File: src/rtl/icache_param_if.sv
// icache_param_if: bundles the two instruction channels of the cache.
//   Datapath side : imemREN, imemaddr (requests)  -> ihit, imemload (responses)
//                   iinv (invalidate all blocks)
//   Memory side   : iREN, iaddr (word read request) <- iwait, iload (stall, data)
// The cache connects through the slave modport; the environment (datapath and
// memory together) uses the master modport.
interface icache_param_if;
  logic        imemREN;
  logic [31:0] imemaddr;
  logic        ihit;
  logic [31:0] imemload;
  logic        iinv;
  logic        iREN;
  logic [31:0] iaddr;
  logic        iwait;
  logic [31:0] iload;

  modport slave (
    input  imemREN, imemaddr, iinv, iwait, iload,
    output ihit, imemload, iREN, iaddr
  );

  modport master (
    output imemREN, imemaddr, iinv, iwait, iload,
    input  ihit, imemload, iREN, iaddr
  );
endinterface

File: src/rtl/icache_param.sv
// icache_param: direct-mapped, read-only instruction cache with block fill.
//   CLK, nRST          : clock (rising edge), asynchronous active-low reset
//   bus (slave)        : datapath request/response and memory fill channel
//   hit_cnt, miss_cnt  : wrapping performance counters, cleared only by reset
// Hits answer combinationally in IDLE. A miss latches the block address and
// fetches BLOCK_WORDS words in ascending order; the set becomes valid only
// after the last word is written. iinv clears every valid bit and aborts a
// fill in progress.
//
// state | meaning
// IDLE  | lookup; hit answers this cycle, miss latches block and starts fill
// FILL  | iREN high, one word per accepted beat, validate after last word
module icache_param #(
  parameter int SETS        = 16,
  parameter int BLOCK_WORDS = 2,
  parameter int CNT_W       = 16
) (
  input  logic             CLK,
  input  logic             nRST,
  icache_param_if.slave    bus,
  output logic [CNT_W-1:0] hit_cnt,
  output logic [CNT_W-1:0] miss_cnt
);

  localparam int WORD_BITS = $clog2(BLOCK_WORDS);
  localparam int IDX_BITS  = $clog2(SETS);
  localparam int TAG_LSB   = 2 + WORD_BITS + IDX_BITS;
  localparam int TAG_BITS  = 32 - TAG_LSB;
  // Fill counter keeps at least one bit so single-word blocks still elaborate.
  localparam int CW        = (WORD_BITS > 0) ? WORD_BITS : 1;

  typedef enum logic {IDLE, FILL} state_t;

  state_t              state;
  logic [SETS-1:0]     valid;
  logic [TAG_BITS-1:0] tag_mem  [SETS];
  logic [31:0]         data_mem [SETS][BLOCK_WORDS];

  logic [TAG_BITS-1:0] fill_tag;
  logic [IDX_BITS-1:0] fill_idx;
  logic [CW-1:0]       fill_cnt;
  logic                iren_q;
  logic [31:0]         iaddr_q;

  logic [TAG_BITS-1:0] req_tag;
  logic [IDX_BITS-1:0] req_idx;
  logic [CW-1:0]       req_word;
  logic [1:0]          unused_offset;
  logic                lookup_hit;
  logic                hit_now;
  logic                miss_now;
  logic                beat;
  logic                last_word;

  assign req_tag       = bus.imemaddr[31:TAG_LSB];
  assign req_idx       = bus.imemaddr[TAG_LSB-1:TAG_LSB-IDX_BITS];
  assign unused_offset = bus.imemaddr[1:0];

  if (WORD_BITS > 0) begin : g_word
    assign req_word = bus.imemaddr[2 +: WORD_BITS];
  end else begin : g_noword
    assign req_word = '0;
  end

  function automatic logic [31:0] block_addr(input logic [TAG_BITS-1:0] t,
                                             input logic [IDX_BITS-1:0] i,
                                             input logic [CW-1:0]       w);
    logic [31:0] a;
    a = '0;
    a[31:TAG_LSB]                  = t;
    a[TAG_LSB-1:TAG_LSB-IDX_BITS]  = i;
    if (WORD_BITS > 0) a[2 +: CW]  = w;
    return a;
  endfunction

  // Tag array is never reset; valid gates the compare so stale tags never hit.
  assign lookup_hit = valid[req_idx] && (tag_mem[req_idx] == req_tag);
  assign hit_now    = (state == IDLE) && bus.imemREN && !bus.iinv && lookup_hit;
  assign miss_now   = (state == IDLE) && bus.imemREN && !bus.iinv && !lookup_hit;
  assign beat       = (state == FILL) && !bus.iwait && !bus.iinv;
  assign last_word  = (fill_cnt == CW'(BLOCK_WORDS - 1));

  assign bus.ihit     = hit_now;
  assign bus.imemload = hit_now ? data_mem[req_idx][req_word] : 32'h0;
  assign bus.iREN     = iren_q;
  assign bus.iaddr    = iaddr_q;

  always_ff @(posedge CLK or negedge nRST) begin
    if (!nRST) begin
      state    <= IDLE;
      valid    <= '0;
      fill_tag <= '0;
      fill_idx <= '0;
      fill_cnt <= '0;
      iren_q   <= 1'b0;
      iaddr_q  <= '0;
      hit_cnt  <= '0;
      miss_cnt <= '0;
    end else begin
      if (hit_now) hit_cnt <= hit_cnt + 1'b1;
      case (state)
        IDLE: begin
          if (bus.iinv) begin
            valid <= '0;
          end else if (miss_now) begin
            fill_tag         <= req_tag;
            fill_idx         <= req_idx;
            fill_cnt         <= '0;
            // The set is overwritten word by word, so its old contents stop
            // being trustworthy as soon as the fill starts.
            valid[req_idx]   <= 1'b0;
            miss_cnt         <= miss_cnt + 1'b1;
            iren_q           <= 1'b1;
            iaddr_q          <= block_addr(req_tag, req_idx, '0);
            state            <= FILL;
          end
        end
        FILL: begin
          if (bus.iinv) begin
            valid    <= '0;
            fill_cnt <= '0;
            iren_q   <= 1'b0;
            iaddr_q  <= '0;
            state    <= IDLE;
          end else if (!bus.iwait) begin
            if (last_word) begin
              valid[fill_idx] <= 1'b1;
              fill_cnt        <= '0;
              iren_q          <= 1'b0;
              iaddr_q         <= '0;
              state           <= IDLE;
            end else begin
              fill_cnt <= CW'(fill_cnt + 1'b1);
              iaddr_q  <= block_addr(fill_tag, fill_idx, CW'(fill_cnt + 1'b1));
            end
          end
        end
        default: state <= IDLE;
      endcase
    end
  end

  // Storage arrays carry no reset; validity is tracked solely by valid[].
  always_ff @(posedge CLK) begin
    if (beat) begin
      data_mem[fill_idx][fill_cnt] <= bus.iload;
      if (last_word) tag_mem[fill_idx] <= fill_tag;
    end
  end

endmodule

File: src/flat_wrapper.sv
// flat-port wrapper written by rule: the top's interface ports become plain ports
module icache_param_flat 
#(
  parameter int SETS        = 16,
  parameter int BLOCK_WORDS = 2,
  parameter int CNT_W       = 16
)
  (CLK, nRST, hit_cnt, miss_cnt, bus_imemREN, bus_imemaddr, bus_iinv, bus_iwait, bus_iload, bus_ihit, bus_imemload, bus_iREN, bus_iaddr);
  icache_param_if bus_i ();
  input  logic CLK;
  input  logic nRST;
  output logic [CNT_W-1:0] hit_cnt;
  output logic [CNT_W-1:0] miss_cnt;
  input wire logic [$bits(bus_i.imemREN)-1:0] bus_imemREN;
  input wire logic [$bits(bus_i.imemaddr)-1:0] bus_imemaddr;
  input wire logic [$bits(bus_i.iinv)-1:0] bus_iinv;
  input wire logic [$bits(bus_i.iwait)-1:0] bus_iwait;
  input wire logic [$bits(bus_i.iload)-1:0] bus_iload;
  output wire logic [$bits(bus_i.ihit)-1:0] bus_ihit;
  output wire logic [$bits(bus_i.imemload)-1:0] bus_imemload;
  output wire logic [$bits(bus_i.iREN)-1:0] bus_iREN;
  output wire logic [$bits(bus_i.iaddr)-1:0] bus_iaddr;
  assign bus_i.imemREN = bus_imemREN;
  assign bus_i.imemaddr = bus_imemaddr;
  assign bus_i.iinv = bus_iinv;
  assign bus_i.iwait = bus_iwait;
  assign bus_i.iload = bus_iload;
  assign bus_ihit = bus_i.ihit;
  assign bus_imemload = bus_i.imemload;
  assign bus_iREN = bus_i.iREN;
  assign bus_iaddr = bus_i.iaddr;
  icache_param #(.SETS(SETS), .BLOCK_WORDS(BLOCK_WORDS), .CNT_W(CNT_W)) u_core (.CLK(CLK), .nRST(nRST), .bus(bus_i), .hit_cnt(hit_cnt), .miss_cnt(miss_cnt));
endmodule
File: config.mk
export PLATFORM = ihp-sg13g2
export DESIGN_NAME = icache_param_flat
export DESIGN_NICKNAME = d
export VERILOG_FILES = /design/src/rtl/icache_param_if.sv /design/src/rtl/icache_param.sv /design/src/flat_wrapper.sv
export SDC_FILE = /design/constraint.sdc
export NUM_CORES = 1
export LEC_CHECK = 0
export BUFFER_PORTS_ARGS = -buffer_cell sg13g2_buf_2
export CELL_PAD_IN_SITES_DETAIL_PLACEMENT = 0
export CELL_PAD_IN_SITES_GLOBAL_PLACEMENT = 2
export CORE_UTILIZATION = 40
export CTS_BUF_LIST = sg13g2_buf_4
export CTS_CLUSTER_SIZE = 5
export DETAILED_ROUTE_END_ITERATION = 7
export PLACE_DENSITY_LB_ADDON = 0.1
export SKIP_LAST_GASP = 1
export SLEW_MARGIN = 20
export SYNTH_ARGS = -nofsm -noshare
export SYNTH_HDL_FRONTEND = slang
export SYNTH_SLANG_ARGS = --single-unit
File: constraint.sdc
create_clock -name CLK -period 3.1 [get_ports CLK]
set_input_delay 0.62 -clock CLK [delete_from_list [all_inputs] [get_ports CLK]]
set_output_delay 0.62 -clock CLK [all_outputs]
set_load 0.005 [all_outputs]
[Word-level counts from Yosys, hierarchy flattened]
Memory sizes are Yosys's and may differ from the RTL's.
Cells that the tools add are included.
Storage, ports and cells
  register bits: 112
  memory bits (writable): 1424
  output and inout bits: 98
  logic and storage cells: 98
  memories kept: 2
Memories
  u_core.data_mem: depth 16, width 64, rd ports 1, clocked after Yosys merged registers in 0, wr ports 1, RTL line icache_param.sv:37  | logic [31:0] data_mem [SETS][BLOCK_WORDS];
  u_core.tag_mem: depth 16, width 25, rd ports 1, clocked after Yosys merged registers in 0, wr ports 1, RTL line icache_param.sv:36  | logic [TAG_BITS-1:0] tag_mem [SETS];
Operators by class
  add/sub/neg operators: 3
  order comparisons: 7
  equal/unequal tests: 6
  multiplexer cells: 47
  bitwise operators: 7
  reduce and logical (&&, ||, !) cells: 17
Operator list (number)
  $mux 32: 10
  $mux 16: 5
  $mux 64: 1
  $pmux 32 s2: 1
  $add 16x1->16 const B: 2
  $demux 32 s1: 1
  $pmux 16 s2: 1
  $eq 25x25->1: 1
  $mux 1: 22
  $and 16x16->16: 1
  $not 16->16: 1
  $or 16x16->16: 1
  $logic_and 1x1->1: 10
  $lt 4x5->1 const B: 2
  $reduce_and 3->1: 3
  $demux 1 s4: 2
  $ge 4x1->1 const B: 2
  $ne 3x3->1 const B: 2
  $pmux 1 s2: 3
  $bmux 1 s4: 1
  $ge 2x2->1 const B: 2
  $not 1->2: 2
  $reduce_and 4->1: 1
  $logic_not 1->1: 3
  other kinds (6): 7

[Depth between registers and ports, before layout]
Gate-level depths: netlist of the first run.
  depth after elaboration: 9
  gate-level depth with buffers: 18
  mapped depth without buffers: 10

[Worst setup path before layout of the first run]
OpenSTA, ideal clock, no wires.
  kind: input to output
  from: input port bus_imemaddr[3]
  to: output port bus_imemload[10]
  arrival time: 2.279 ns
  required time: 2.480 ns
  slack: 0.201 ns
  stages: 14
  buffers on the path: 5
  cells stage by stage: buf_8 -> buf_16 -> mux2_1 -> mux4_1 -> and3_1 -> or4_1 -> a221oi_1 -> nand4_1 -> nor4_2 -> nand2_1 -> buf_4 -> buf_4 -> buf_4 -> nor2_1
On the way
  longest elaborated chain between the ends: 5
  elaborated cells between the ends (all ways): 11
  those cells by class: eq/ne (1); mux (6); reduce/logical (2); memory (2)
Ends and longest elaborated chain
  start: declaration: RTL line flat_wrapper.sv:15  | input wire logic [$bits(bus_i.imemaddr)-1:0] bus_imemaddr;
  $mem_v2 16x25 (tied with other cells)
  $eq 25x25->1 (tied with other cells): RTL line icache_param.sv:77  | assign lookup_hit = valid[req_idx] && (tag_mem[req_idx] == req_tag);
  $logic_and 1x1->1 / $mux 32 (equally long branches): RTL line icache_param.sv:77, icache_param.sv:84
  $logic_and 1x1->1 / $mux 32 (equally long branches): RTL line icache_param.sv:78, icache_param.sv:84
  $mux 32 (*): RTL line icache_param.sv:84  | assign bus.imemload = hit_now ? data_mem[req_idx][req_word] : 32'h0;
  end: declaration: RTL line flat_wrapper.sv:20  | output wire logic [$bits(bus_i.imemload)-1:0] bus_imemload;
Mark *: on every way between the ends. The rest lies on a longest branch, timed or not. The select of a mux whose other input is x is not followed.

[Worst setup path after layout of the first run]
  from: input port bus_imemaddr[4]
  to: output port bus_imemload[30]
Same word-level chain as after synthesis.

==> results of run 1 <==
kinds of logic after synthesis:
| family | Yosys count | synth area share [%] |
|---|---|---|
| multiplexers | 1931 | 33.45 |
| flip-flops | 1533 | 58.18 |
| buffers and inverters | 619 | 4.148 |
| AND/OR/NAND/NOR | 297 | 2.003 |
| AO/OA/AOI/OAI | 200 | 1.517 |
| XOR/XNOR | 62 | 0.6971 |
| other | 2 | 0.01124 |
synth_stat cells:
master	count	area, um2
buf_8	32	754.8
a21o_2	1	14.52
tielo	1	7.258
nor4_1	13	141.5
nand2_1	62	450.0
a22oi_1	36	390.5
mux2_1	1523	27630
or4_1	2	29.03
o21ai_1	68	616.9
a21oi_1	81	734.8
nor2_1	68	493.5
buf_2	57	517.1
mux4_1	408	15550
xor2_1	26	377.4
nor2b_1	44	399.2
nand2b_1	21	190.5
a221oi_1	13	188.7
and4_1	2	29.03
nand3_1	28	254.0
dfrbpq_1	1533	75100
and2_1	9	81.65
or2_1	1	9.072
nand3b_1	3	38.10
nor4_2	1	21.77
and3_1	3	38.10
nand4_1	12	130.6
buf_16	6	272.2
tiehi	1	7.258
nor3_2	3	48.99
buf_4	17	246.8
or3_1	1	12.70
inv_1	64	348.4
a21o_1	1	12.70
xnor2_1	36	522.5
buf_1	443	3215
nor3_1	24	217.7
registers in the layout, indices dropped and copies added, names as in the netlist:
| register | cells |
|---|---|
| u_core.bus.iaddr | 30 |
| u_core.data_mem | 1024 |
| u_core.miss_cnt | 16 |
| u_core.state | 1 |
| u_core.tag_mem | 400 |
| u_core.fill_tag | 25 |
| u_core.bus.iREN | 1 |
| u_core.hit_cnt | 16 |
| u_core.valid | 16 |
| u_core.fill_idx | 4 |
layout make-up:
type | count | share of cell area [%]
Inverter | 64 | 0.2350
Timing Repair Buffer | 1035 | 6.731
Clock inverter | 22 | 0.07953
Sequential cell | 1533 | 49.88
Clock buffer | 401 | 3.866
Multi-Input combinational cell | 2490 | 32.34
Tie cell | 1426 | 6.873
through the flow:
step                setup WS, ns  TNS (ns)  util [%]  total power [mW]  std cells
detailed placement       -0.9633    -87.14     44.90             34.92       6487
CTS                      -0.8463    -25.78     46.86             44.60       6923
floorplan                 0.2007         0         -             33.65       6068
global route              -1.025    -32.61     47.12             46.01       6971
finish                   -0.7242    -20.32     47.12             44.49       6971
global placement         -0.9745    -89.89     44.90             34.88       6487
layer usage:
layer | track usage, % | wire length [um]
Metal5 | 0 | 14
Metal4 | 0.03821 | 1473
Metal2 | 21.57 | 141000
Metal3 | 16.93 | 132300
how the worst max path moves through the flow:
stage | startpoint | endpoint | slack, ns | depth (start not counted)
2_1_floorplan | bus_imemaddr[3] | bus_imemload[10] | 0.20 | 14
3_3_place_gp | bus_imemaddr[3] | bus_imemload[27] | -0.97 | 19
3_5_place_dp | bus_imemaddr[3] | bus_imemload[27] | -0.96 | 19
4_1_cts | u_core.tag_mem[15][14] | bus_imemload[22] | -0.85 | 14
5_1_grt | u_core.tag_mem[15][14] | bus_imemload[22] | -1.03 | 14
6_report | bus_imemaddr[4] | bus_imemload[30] | -0.72 | 20
worst register-to-register path: cells and delay by family (launching register included):
kind / cells / stage delay (ns)
compound gates: 1 / 0.42
xor+xnor: 2 / 0.22
buf+inv: 8 / 0.88
flops: 1 / 0.19
mux: 2 / 0.33
simple gates: 5 / 0.71
power groups by stage:
| stage | clock [mW] | sequential [mW] | combinational (mW) |
|---|---|---|---|
| after floorplan | 0 | 30.5 | 3.13 |
| after CTS | 9.97 | 30.6 | 4.05 |
| after global routing | 10.9 | 30.7 | 4.43 |
| final | 9.88 | 30.6 | 4.06 |
| after detailed placement | 0 | 30.9 | 4.01 |
| after global placement | 0 | 30.9 | 3.99 |
repair_timing:
action                                  CTS  global route
cloned                                    0             0
setup buffers                            11             7
endpoints found under the setup margin   33            34
hold endpoints to repair                  7           104
hold buffers                              6            43
pin swaps                                 9             9
resized for setup                        31            18
==> summary.md, run 1 <==
| Metric | Value |
|---|---|
| Run status | finished with violations |
| Failing checks | fanout limit, setup timing |
| CTS tree | built |
| Die Wd | 603.1 um |
| Cells after synthesis | 4644 |
| Dpl cell area | 143500 um2 |
| Fin. Hold Viols | 0 |
| Slowest cell on the critical path | o21ai_1 |
| PwrDens | 295.5 nW/um2 |
| Skew-Pair Late Insertion Delay | 0.73 ns |
| CP Cell Sequence | buf_2 -> buf_16 -> buf_16 -> buf_16 -> mux4_1 -> mux2_1 -> xnor2_1 -> nand3_1 -> o21ai_1 -> buf_8 -> nand4_1 -> nor4_2 -> nand2_1 -> buf_8 -> buf_1 -> buf_8 -> buf_8 -> buf_4 -> nor2_2 -> buf_2 |
| Sw Share | 17.00% |
| Tap cells | 0 |
| Crit path DAT | 3.20 ns |
| Layout area overhead | 16.64% |
| P_sw | 7.564 mW |
| Logic pwr share | 9.1% |
| CP peak stage delay | 0.42 ns |
| Avg Inst Size Synth | 27.80 um2 |
| First-pass GRT wire length | 393400 um |
| Fillers | 17640 |
| Core Area | 319500 um2 |
| Yosys Warn Count | 1 |
| Hold slack | 0.1692 ns |
| Reg2Reg Depth | 18 |
| I/O pins | 167 |
| Final min period | 3.824 ns |
| CTS buffer count | 392 |
| Via count | 41510 |
| Nets | 7011 |
| Drt wl/cell | 39.42 um |
| Vias in the first global route | 46060 |
| Period utilization | 123.4% |
| PnR worst setup slack | -0.7242 ns |
| RSZ-0062 raised after global routing | yes |
| Largest net degree at the start of global routing | 17 |
| Hold endpoint | u_core.data_mem[5][30] |
| Die area | 363700 um2 |
| Cell mode on critical path | buf_8 |
| CTS sink count | 1533 |
| Crit. End Element | primary output |
| Sequential power share | 68.7% |
| H-Tree Level Count | 6 |
| Crit-path max FO | 8 |
| Total gr overflow | 0 |
| Share of layout cells above drive strength 1 | 11.94% |
| Rel. slew slack | 73.75% |
| Initial antenna violation count | 4 |
| Critical path class | input port to primary output |
| Final RePlAce weighted congestion | 0.4516 |
| Max Slew Vio Count | 0 |
| Hold Crit Depth | 2 |
| Die Y | 603.1 um |
| Leading cell type in the layout, fill and taps excluded | dfrbpq_1 |
| Most frequent cells in the layout | dfrbpq_1, mux2_1, tiehi, buf_1, buf_4 |
| Internal | 36.91 mW |
| Worst R2R End | u_core.hit_cnt[4] |
| R2r startpoint | u_core.tag_mem[15][14] |
| FF-to-FF setup slack | 0.22 ns |
| FF+latch area | 75100 um2 |
| Final HPWL from detailed placement | 198000 um |
| Vias/cell | 5.954 |
| Clk network pwr share | 22.2% |
| Transition time of the tightest slew-check pin | 0.6581 ns |
| Total track usage | 9.557% |
| Multi-input logic area | 48690 um2 |
| Hold_sp | bus_iload[30] |
| Skew final | 0.03790 ns |
| CP top delay family | buffers and inverters |
| Hold Path Class | input port to flop |
| Post-synthesis sequential area ratio | 58.18% |
| N_diodes | 0 |
| Finished Cell Area | 150600 um2 |
| CTS root buf | buf_4 |
| Std-Cell Rows | 149 |
| Worst Path Buf+Inv | 11 |
| Max-fanout violation count | 1 |
| Setup-failing EPs final | 33 |
| Flops & latches, synth | 1533 |
| P_leak | 11410 nW |
| Clk buf depth | 4 |
| Cell Area, Synth | 129100 um2 |
| # DRC | 0 |
| Max Cap Viol | 0 |
| Required time worst endpoint | 2.48 ns |
| Synth unique cells | 36 |
| Starting density of the core | 40.40% |
| IO Port Bufs | 162 |
| Fmax | 0.2615 GHz |
| Worst vdd ir | 5.145 mV |
| Final ANT Viol Nets | 0 |
| TritonRoute pass-1 iters | 5 |
| Routed wire length | 274800 um |
| DR iter-0 viols | 1452 |
| CP startpoint kind | input port |
| Clock transition at path regs | 0.04 ns |
Note: power is estimated with default switching activity, not from simulation.
==> run 2: changes to the inputs <==
- SETUP_SLACK_MARGIN: default -> 0.3
- SKIP_LAST_GASP: 1 -> default
==> summary.md, run 2 (synthesis results as in run 1) <==
| Metric | Value |
|---|---|
| Run status | finished with violations (unchanged) |
| Failing checks | fanout limit, setup timing (unchanged) |
| Cell mode on critical path | buf_2 (was buf_8) |
| Most frequent cells in the layout | dfrbpq_1, mux2_1, tiehi, buf_1, buf_4 (unchanged) |
| Final ANT Viol Nets | 0 (unchanged) |
| CP Cell Sequence | buf_4 -> buf_2 -> buf_4 -> buf_1 -> mux2_1 -> mux4_1 -> xnor2_1 -> nand2_1 -> o21ai_1 -> buf_2 -> nand4_1 -> nor4_2 -> buf_2 -> nand2_2 -> buf_8 -> buf_16 -> buf_16 -> buf_16 -> nor2_2 -> buf_2 (was buf_2 -> buf_16 -> buf_16 -> buf_16 -> mux4_1 -> mux2_1 -> xnor2_1 -> nand3_1 -> o21ai_1 -> buf_8 -> nand4_1 -> nor4_2 -> nand2_1 -> buf_8 -> buf_1 -> buf_8 -> buf_8 -> buf_4 -> nor2_2 -> buf_2) |
| Routed wire length | 270800 um (was 274800 um) |
| CP peak stage delay | 0.21 ns (was 0.42 ns) |
| Largest net degree at the start of global routing | 17 (unchanged) |
| Clock transition at path regs | 0.04 ns (about the same) |
| Clk buf depth | 4 (unchanged) |
| Clk network pwr share | 22.1% (was 22.2%) |
| Drt wl/cell | 39.02 um (was 39.42 um) |
| Die Y | 603.1 um (unchanged) |
| Pwr Total | 44.46 mW (was 44.49 mW) |
| Dpl ws | -0.9894 ns (was -0.9633 ns) |
| Die area | 363700 um2 (unchanged) |
| P_sw | 7.540 mW (was 7.564 mW) |
| DR iter-0 viols | 1419 (was 1452) |
| Worst R2R End | u_core.hit_cnt[12] (was u_core.hit_cnt[4]) |
| Final setup TNS | -13.66 ns (was -20.32 ns) |
| H-Tree Level Count | 6 (unchanged) |
| FF-to-FF setup slack | 0.46 ns (was 0.22 ns) |
| Leading cell type in the layout, fill and taps excluded | dfrbpq_1 (unchanged) |
| PwrDens | 295.2 nW/um2 (was 295.5 nW/um2) |
| Crit-path max FO | 8 (unchanged) |
| Max Slew Vio Count | 0 (unchanged) |
| Hold endpoint | u_core.bus.iaddr[13] (was u_core.data_mem[5][30]) |
| Layout area overhead | 16.65% (was 16.64%) |
| TritonRoute pass-1 iters | 5 (unchanged) |
| PnR worst setup slack | -0.4584 ns (was -0.7242 ns) |
| Initial antenna violation count | 2 (was 4) |
| CTS sink count | 1533 (unchanged) |
| Hold_sp | bus_imemaddr[13] (was bus_iload[30]) |
| Tap cells | 0 (unchanged) |
| Critical path class | input port to primary output (unchanged) |
| RSZ-0062 raised after global routing | yes (unchanged) |
| Skew-Pair Late Insertion Delay | 0.72 ns (was 0.73 ns) |
| Period utilization | 114.8% (was 123.4%) |
| Max Cap Viol | 0 (unchanged) |
| Largest reg by FF count | u_core.data_mem (unchanged) |
| Internal | 36.91 mW (about the same) |
| IO Port Bufs | 162 (unchanged) |
| I/O pins | 167 (unchanged) |
| Nets | 6986 (was 7011) |
| Vias/cell | 5.936 (was 5.954) |
| # DRC | 0 (unchanged) |
| Via count | 41190 (was 41510) |
| CTS root buf | buf_4 (unchanged) |
| Sequential power share | 68.7% (about the same) |
| Rel. slew slack | 77.47% (was 73.75%) |
| Final RePlAce weighted congestion | 0.4517 (was 0.4516) |
| Transition time of the tightest slew-check pin | 0.5648 ns (was 0.6581 ns) |
| Crit. End Element | primary output (unchanged) |
| Worst vdd ir | 3.939 mV (was 5.145 mV) |
| Fmax | 0.2810 GHz (was 0.2615 GHz) |
| First-pass GRT wire length | 388800 um (was 393400 um) |
| Hold Path Class | input port to flop (unchanged) |
| Required time worst endpoint | 2.48 ns (about the same) |
| CTS tree | built (unchanged) |
| Final HPWL from detailed placement | 197900 um (was 198000 um) |
| R2r startpoint | u_core.tag_mem[10][21] (was u_core.tag_mem[15][14]) |
| Logic pwr share | 9.2% (was 9.1%) |
| Post-layout util | 47.13% (was 47.12%) |
| Starting density of the core | 40.40% (unchanged) |
| CP startpoint kind | input port (unchanged) |
| Std-Cell Rows | 149 (unchanged) |
| Core Area | 319500 um2 (unchanged) |
| Number of flip-flops in the largest register | 1024 (unchanged) |
| Die Wd | 603.1 um (unchanged) |
| Slowest cell on the critical path | o21ai_1 (unchanged) |
| Share of layout cells above drive strength 1 | 12.34% (was 11.94%) |
| Final min period | 3.558 ns (was 3.824 ns) |
| Vias in the first global route | 45990 (was 46060) |
| Setup-failing EPs final | 33 (unchanged) |
| Crit path DAT | 2.94 ns (was 3.20 ns) |
| Total track usage | 9.422% (was 9.557%) |
| Total gr overflow | 0 (unchanged) |
| Hold slack | 0.1697 ns (was 0.1692 ns) |
| Fin. Hold Viols | 0 (unchanged) |
| Sw Share | 16.96% (was 17.00%) |
| CTS buffer count | 391 (was 392) |
| Skew final | 0.02356 ns (was 0.03790 ns) |
| Max-fanout violation count | 2 (was 1) |
| P_leak | 11410 nW (about the same) |
| Reg2Reg Depth | 18 (unchanged) |
| Hold Crit Depth | 3 (was 2) |
[run 2: cell types whose count changed in the layout (fill, tap and decap cells not counted), moves of 6 or more]
cell,change
buf_8,-15
buf_16,+8
buf_4,+12
inv_1,-9
buf_1,-23
buf_2,-6
nor2_1,-14
nor2_2,+14
[run 2: worst max-delay path, delay by kind of cell]
family	cells	cell delay (ns)
buffers and inverters	11	1.19
xor gates and xnor gates	1	0.08
muxes	2	0.37
AOI/OAI and AO/OA	1	0.21
and+or+nand+nor	5	0.45
[run 2: what timing repair did]
item | in CTS | in global routing
hold endpoints to repair | 17 | 106
resized for setup | 33 | 11
pin swaps | 7 | 5
hold buffers | 12 | 37
setup endpoints to repair | 45 | 39
cloned | 0 | 0
setup buffers | 12 | 4
[run 2: through the flow]
stage / instance area (um2) / cells
after detailed placement: 143300 / 6459
after global routing: 150600 / 6939
after floorplan: 139900 / 6068
final: 150600 / 6940
after global placement: 143300 / 6459
after CTS: 149900 / 6898
[run 2: how the worst max path moves through the flow]
| stage | from | endpoint | slack (ns) | cells after the start |
|---|---|---|---|---|
| floorplan | bus_imemaddr[3] | bus_imemload[10] | 0.27 | 15 |
| global placement | bus_imemaddr[3] | bus_imemload[1] | -0.97 | 17 |
| detailed placement | bus_imemaddr[3] | bus_imemload[11] | -0.99 | 16 |
| CTS | u_core.tag_mem[11][14] | bus_imemload[26] | -0.54 | 16 |
| global route | u_core.tag_mem[10][21] | bus_imemload[26] | -0.71 | 16 |
| finish | bus_imemaddr[3] | bus_imemload[26] | -0.46 | 20 |
[run 2: layout make-up]
type	count	area [um2]
Antenna cell	1	5.443
Timing Repair Buffer	1011	10100
Sequential cell	1533	75110
Clock buffer	401	5821
Clock inverter	14	83.46
Inverter	64	348.4
Fill cell	17650	169000
Tie cell	1426	10350
Multi-Input combinational cell	2490	48780
[run 2: per-layer routing]
layer	global-route usage (%)	share of wire, %	routed length [um]	vias up
Metal1	-	-	-	21780
Metal2	21.35	51	139300	19200
Metal3	16.64	48	130000	209
Metal4	0.01461	0.52	1414	6
Metal5	0	0.0066	18	-
[run 2: power groups by stage]
stage	Clock, mW	Sequential (mW)	Combinational [mW]
floorplan	0	30.5	3.14
global placement	0	30.9	4.00
detailed placement	0	30.9	4.02
CTS	9.95	30.6	4.08
global route	10.8	30.7	4.45
finish	9.84	30.5	4.08
==> run 3: changes to the inputs <==
- ABC_AREA: default -> 1
==> summary.md, run 3 <==
| Metric | Value |
|---|---|
| Most frequent cells in the layout | nand2_1, o21ai_1, dfrbpq_1, tiehi, buf_1 (was dfrbpq_1, mux2_1, tiehi, buf_1, buf_4) |
| Crit path DAT | 4.25 ns (was 2.94 ns) |
| H-Tree Level Count | 6 (unchanged) |
| Cell Area, Synth | 128300 um2 (was 129100 um2) |
| P_leak | 10930 nW (was 11410 nW) |
| Number of flip-flops in the largest register | 1024 (unchanged) |
| Starting density of the core | 40.25% (was 40.40%) |
| CP peak stage delay | 0.12 ns (was 0.21 ns) |
| CP startpoint kind | input port (unchanged) |
| Run status | finished with violations (unchanged) |
| Initial antenna violation count | 4 (was 2) |
| Commonest register cell after synthesis | dfrbpq_1 (unchanged) |
| Final RePlAce weighted congestion | 0.4648 (was 0.4517) |
| # DRC | 0 (unchanged) |
| Skew-Pair Late Insertion Delay | 0.76 ns (was 0.72 ns) |
| RSZ-0062 raised after global routing | yes (unchanged) |
| Hold Path Class | input port to flop (unchanged) |
| Max-fanout violation count | 2 (unchanged) |
| Yosys top cell by area | dfrbpq_1 (unchanged) |
| Final min period | 3.643 ns (was 3.558 ns) |
| IO Port Bufs | 162 (unchanged) |
| I/O pins | 167 (unchanged) |
| Share of layout cells above drive strength 1 | 12.13% (was 12.34%) |
| Rel. slew slack | 70.04% (was 77.47%) |
| Hold slack | 0.1601 ns (was 0.1697 ns) |
| Layout area overhead | 19.23% (was 16.65%) |
| Die area | 361600 um2 (was 363700 um2) |
| CTS root buf | buf_4 (unchanged) |
| Drt wl/cell | 32.50 um (was 39.02 um) |
| Synth unique cells | 34 (was 36) |
| Most frequent cells after synthesis | nand2_1, dfrbpq_1, o21ai_1 (was dfrbpq_1, mux2_1, buf_1) |
| Total gr overflow | 0 (unchanged) |
| Final HPWL from detailed placement | 255200 um (was 197900 um) |
| Fillers | 19140 (was 17650) |
| Tap cells | 0 (unchanged) |
| Post-synthesis sequential area ratio | 58.54% (was 58.18%) |
| Max Slew Vio Count | 0 (unchanged) |
| Cells after synthesis | 7674 (was 4644) |
| Dpl ws | -0.8719 ns (was -0.9894 ns) |
| PwrDens | 286.3 nW/um2 (was 295.2 nW/um2) |
| CTS buffer count | 393 (was 391) |
| Fin. Hold Viols | 0 (unchanged) |
| PnR worst setup slack | -0.5433 ns (was -0.4584 ns) |
| Top-count cell post-synth | nand2_1 (was dfrbpq_1) |
| Critical path class | input port to flop (was input port to primary output) |
| First-pass GRT wire length | 486200 um (was 388800 um) |
| Leading cell type in the layout, fill and taps excluded | nand2_1 (was dfrbpq_1) |
| Die Y | 601.4 um (was 603.1 um) |
| Transition time of the tightest slew-check pin | 0.7513 ns (was 0.5648 ns) |
| Vias in the first global route | 62060 (was 45990) |
| Required time worst endpoint | 3.71 ns (was 2.48 ns) |
| Yosys Warn Count | 1 (unchanged) |
| Largest net degree at the start of global routing | 17 (unchanged) |
| Routed wire length | 337100 um (was 270800 um) |
| Period utilization | 117.5% (was 114.8%) |
| Flops & latches, synth | 1533 (unchanged) |
| Total track usage | 11.69% (was 9.422%) |
| DR iter-0 viols | 3048 (was 1419) |
| Crit-path max FO | 8 (unchanged) |
| Cell mode on critical path | buf_1 (was buf_2) |
| CTS sink count | 1533 (unchanged) |
| Largest reg by FF count | u_core.data_mem (unchanged) |
| Nets | 10410 (was 6986) |
| Setup-failing EPs final | 142 (was 33) |
| Avg Inst Size Synth | 16.72 um2 (was 27.80 um2) |
| Worst vdd ir | 9.367 mV (was 3.939 mV) |
| Fmax | 0.2745 GHz (was 0.2810 GHz) |
| Crit. End Element | flop (was primary output) |
| Via count | 60980 (was 41190) |
| Synth top area cells | dfrbpq_1, nand2_1, o21ai_1 (was dfrbpq_1, mux2_1, mux4_1) |
| Final ANT Viol Nets | 0 (unchanged) |
| Slowest cell on the critical path | buf_4 (was o21ai_1) |
| CTS tree | built (unchanged) |
| Skew final | 0.03218 ns (was 0.02356 ns) |
| Clk buf depth | 4 (unchanged) |
| TritonRoute pass-1 iters | 5 (unchanged) |
| Vias/cell | 5.880 (was 5.936) |
| Post-layout util | 48.00% (was 47.13%) |
| Failing checks | fanout limit, setup timing (unchanged) |
| Std-Cell Rows | 149 (unchanged) |
| Max Cap Viol | 0 (unchanged) |
| Core Area | 318700 um2 (was 319500 um2) |
| Clock transition at path regs | 0.04 ns (about the same) |
| Die Wd | 601.4 um (was 603.1 um) |
| Area fraction of the dominant cell type after synthesis | 58.54% (was 58.18%) |
## run 3: cell types whose count changed after synthesis, sizes merged, moves of 22 or more
cell | before | now
a21oi | 81 | 305
a22oi | 36 | 534
buf | 555 | 722
inv | 64 | 143
mux2 | 1523 | 0
mux4 | 408 | 0
nand2 | 62 | 2212
nand2b | 21 | 55
nand3 | 28 | 155
nor2 | 68 | 322
nor2b | 44 | 22
nor4 | 14 | 57
o21ai | 68 | 1533
## run 3: area by class of cell
class	count	area [um2]	share of cell area [%]
Multi-Input combinational cell	5274	45730	29.89
Timing Repair Buffer	1569	14990	9.801
Clock buffer	401	5821	3.805
Clock inverter	22	128.8	0.08421
Tie cell	1426	10350	6.765
Antenna cell	3	16.33	0.01067
Sequential cell	1533	75110	49.10
Inverter	143	831.0	0.5432
## run 3: repair_timing
item,CTS,global route
pin swaps,38,47
cloned,0,0
hold endpoints to repair,0,14
endpoints found under the setup margin,33,142
hold buffers,0,11
resized for setup,129,118
setup buffers,68,31
## run 3: metal layers
| layer | share of wire (%) | wire length (um) | up-vias | GRT usage [%] |
|---|---|---|---|---|
| Metal4 | 2.6 | 8906 | 11 | 0.1414 |
| Metal1 | - | - | 31170 | - |
| Metal5 | 0.025 | 84 | - | 0 |
| Metal3 | 46 | 154000 | 1055 | 19.64 |
| Metal2 | 52 | 174100 | 28750 | 27.62 |
## run 3: final timing paths
kind,end,depth (start not counted),from,slack [ns]
max in group asynchronous,u_core.valid[0],5,nRST,1.81
setup reg to reg,u_core.miss_cnt[4],46,u_core.tag_mem[14][11],-0.41
setup / recovery,u_core.miss_cnt[4],51,bus_imemaddr[4],-0.54
hold reg to reg,u_core.hit_cnt[13],1,u_core.hit_cnt[13],0.28
min in group asynchronous,u_core.hit_cnt[9],2,nRST,0.51
hold / removal,u_core.data_mem[3][49],3,bus_iload[17],0.16
## run 3: critical path: cells and delay by family
kind / cells / cell delay [ns]
buf+inv: 36 / 2.59
xor+xnor: 1 / 0.08
compound gates: 1 / 0.09
simple gates: 13 / 0.86
## run 3: stage by stage
stage	power (mW)	setup TNS [ns]	cells	area, um2
floorplan	32.59	0	9098	138600
global placement	33.87	-23.09	9834	144600
detailed placement	33.96	-34.42	9835	144600
CTS	43.71	-24.39	10330	151800
global route	45.26	-78.65	10370	153000
finish	43.79	-63.61	10370	153000
## run 3: cells by family (layout without fill, tap and decap cells)
| kind of cell | after synthesis | after routing | synth area share, % |
|---|---|---|---|
| other | 2 | 1429 | 0.01131 |
| and+or+nand+nor | 2868 | 2868 | 17.29 |
| xor gates and xnor gates | 30 | 30 | 0.3394 |
| AOI/OAI and AO/OA | 2376 | 2376 | 17.57 |
| DFF | 1533 | 1533 | 58.54 |
| buffers and inverters | 865 | 2135 | 6.256 |
## run 3: report_power, final
part / total (mW) / switching (mW) / internal (mW)
registers: 30.3 / 0.760 / 29.6
logic: 3.46 / 2.18 / 1.27
clock network: 10.0 / 5.24 / 4.76
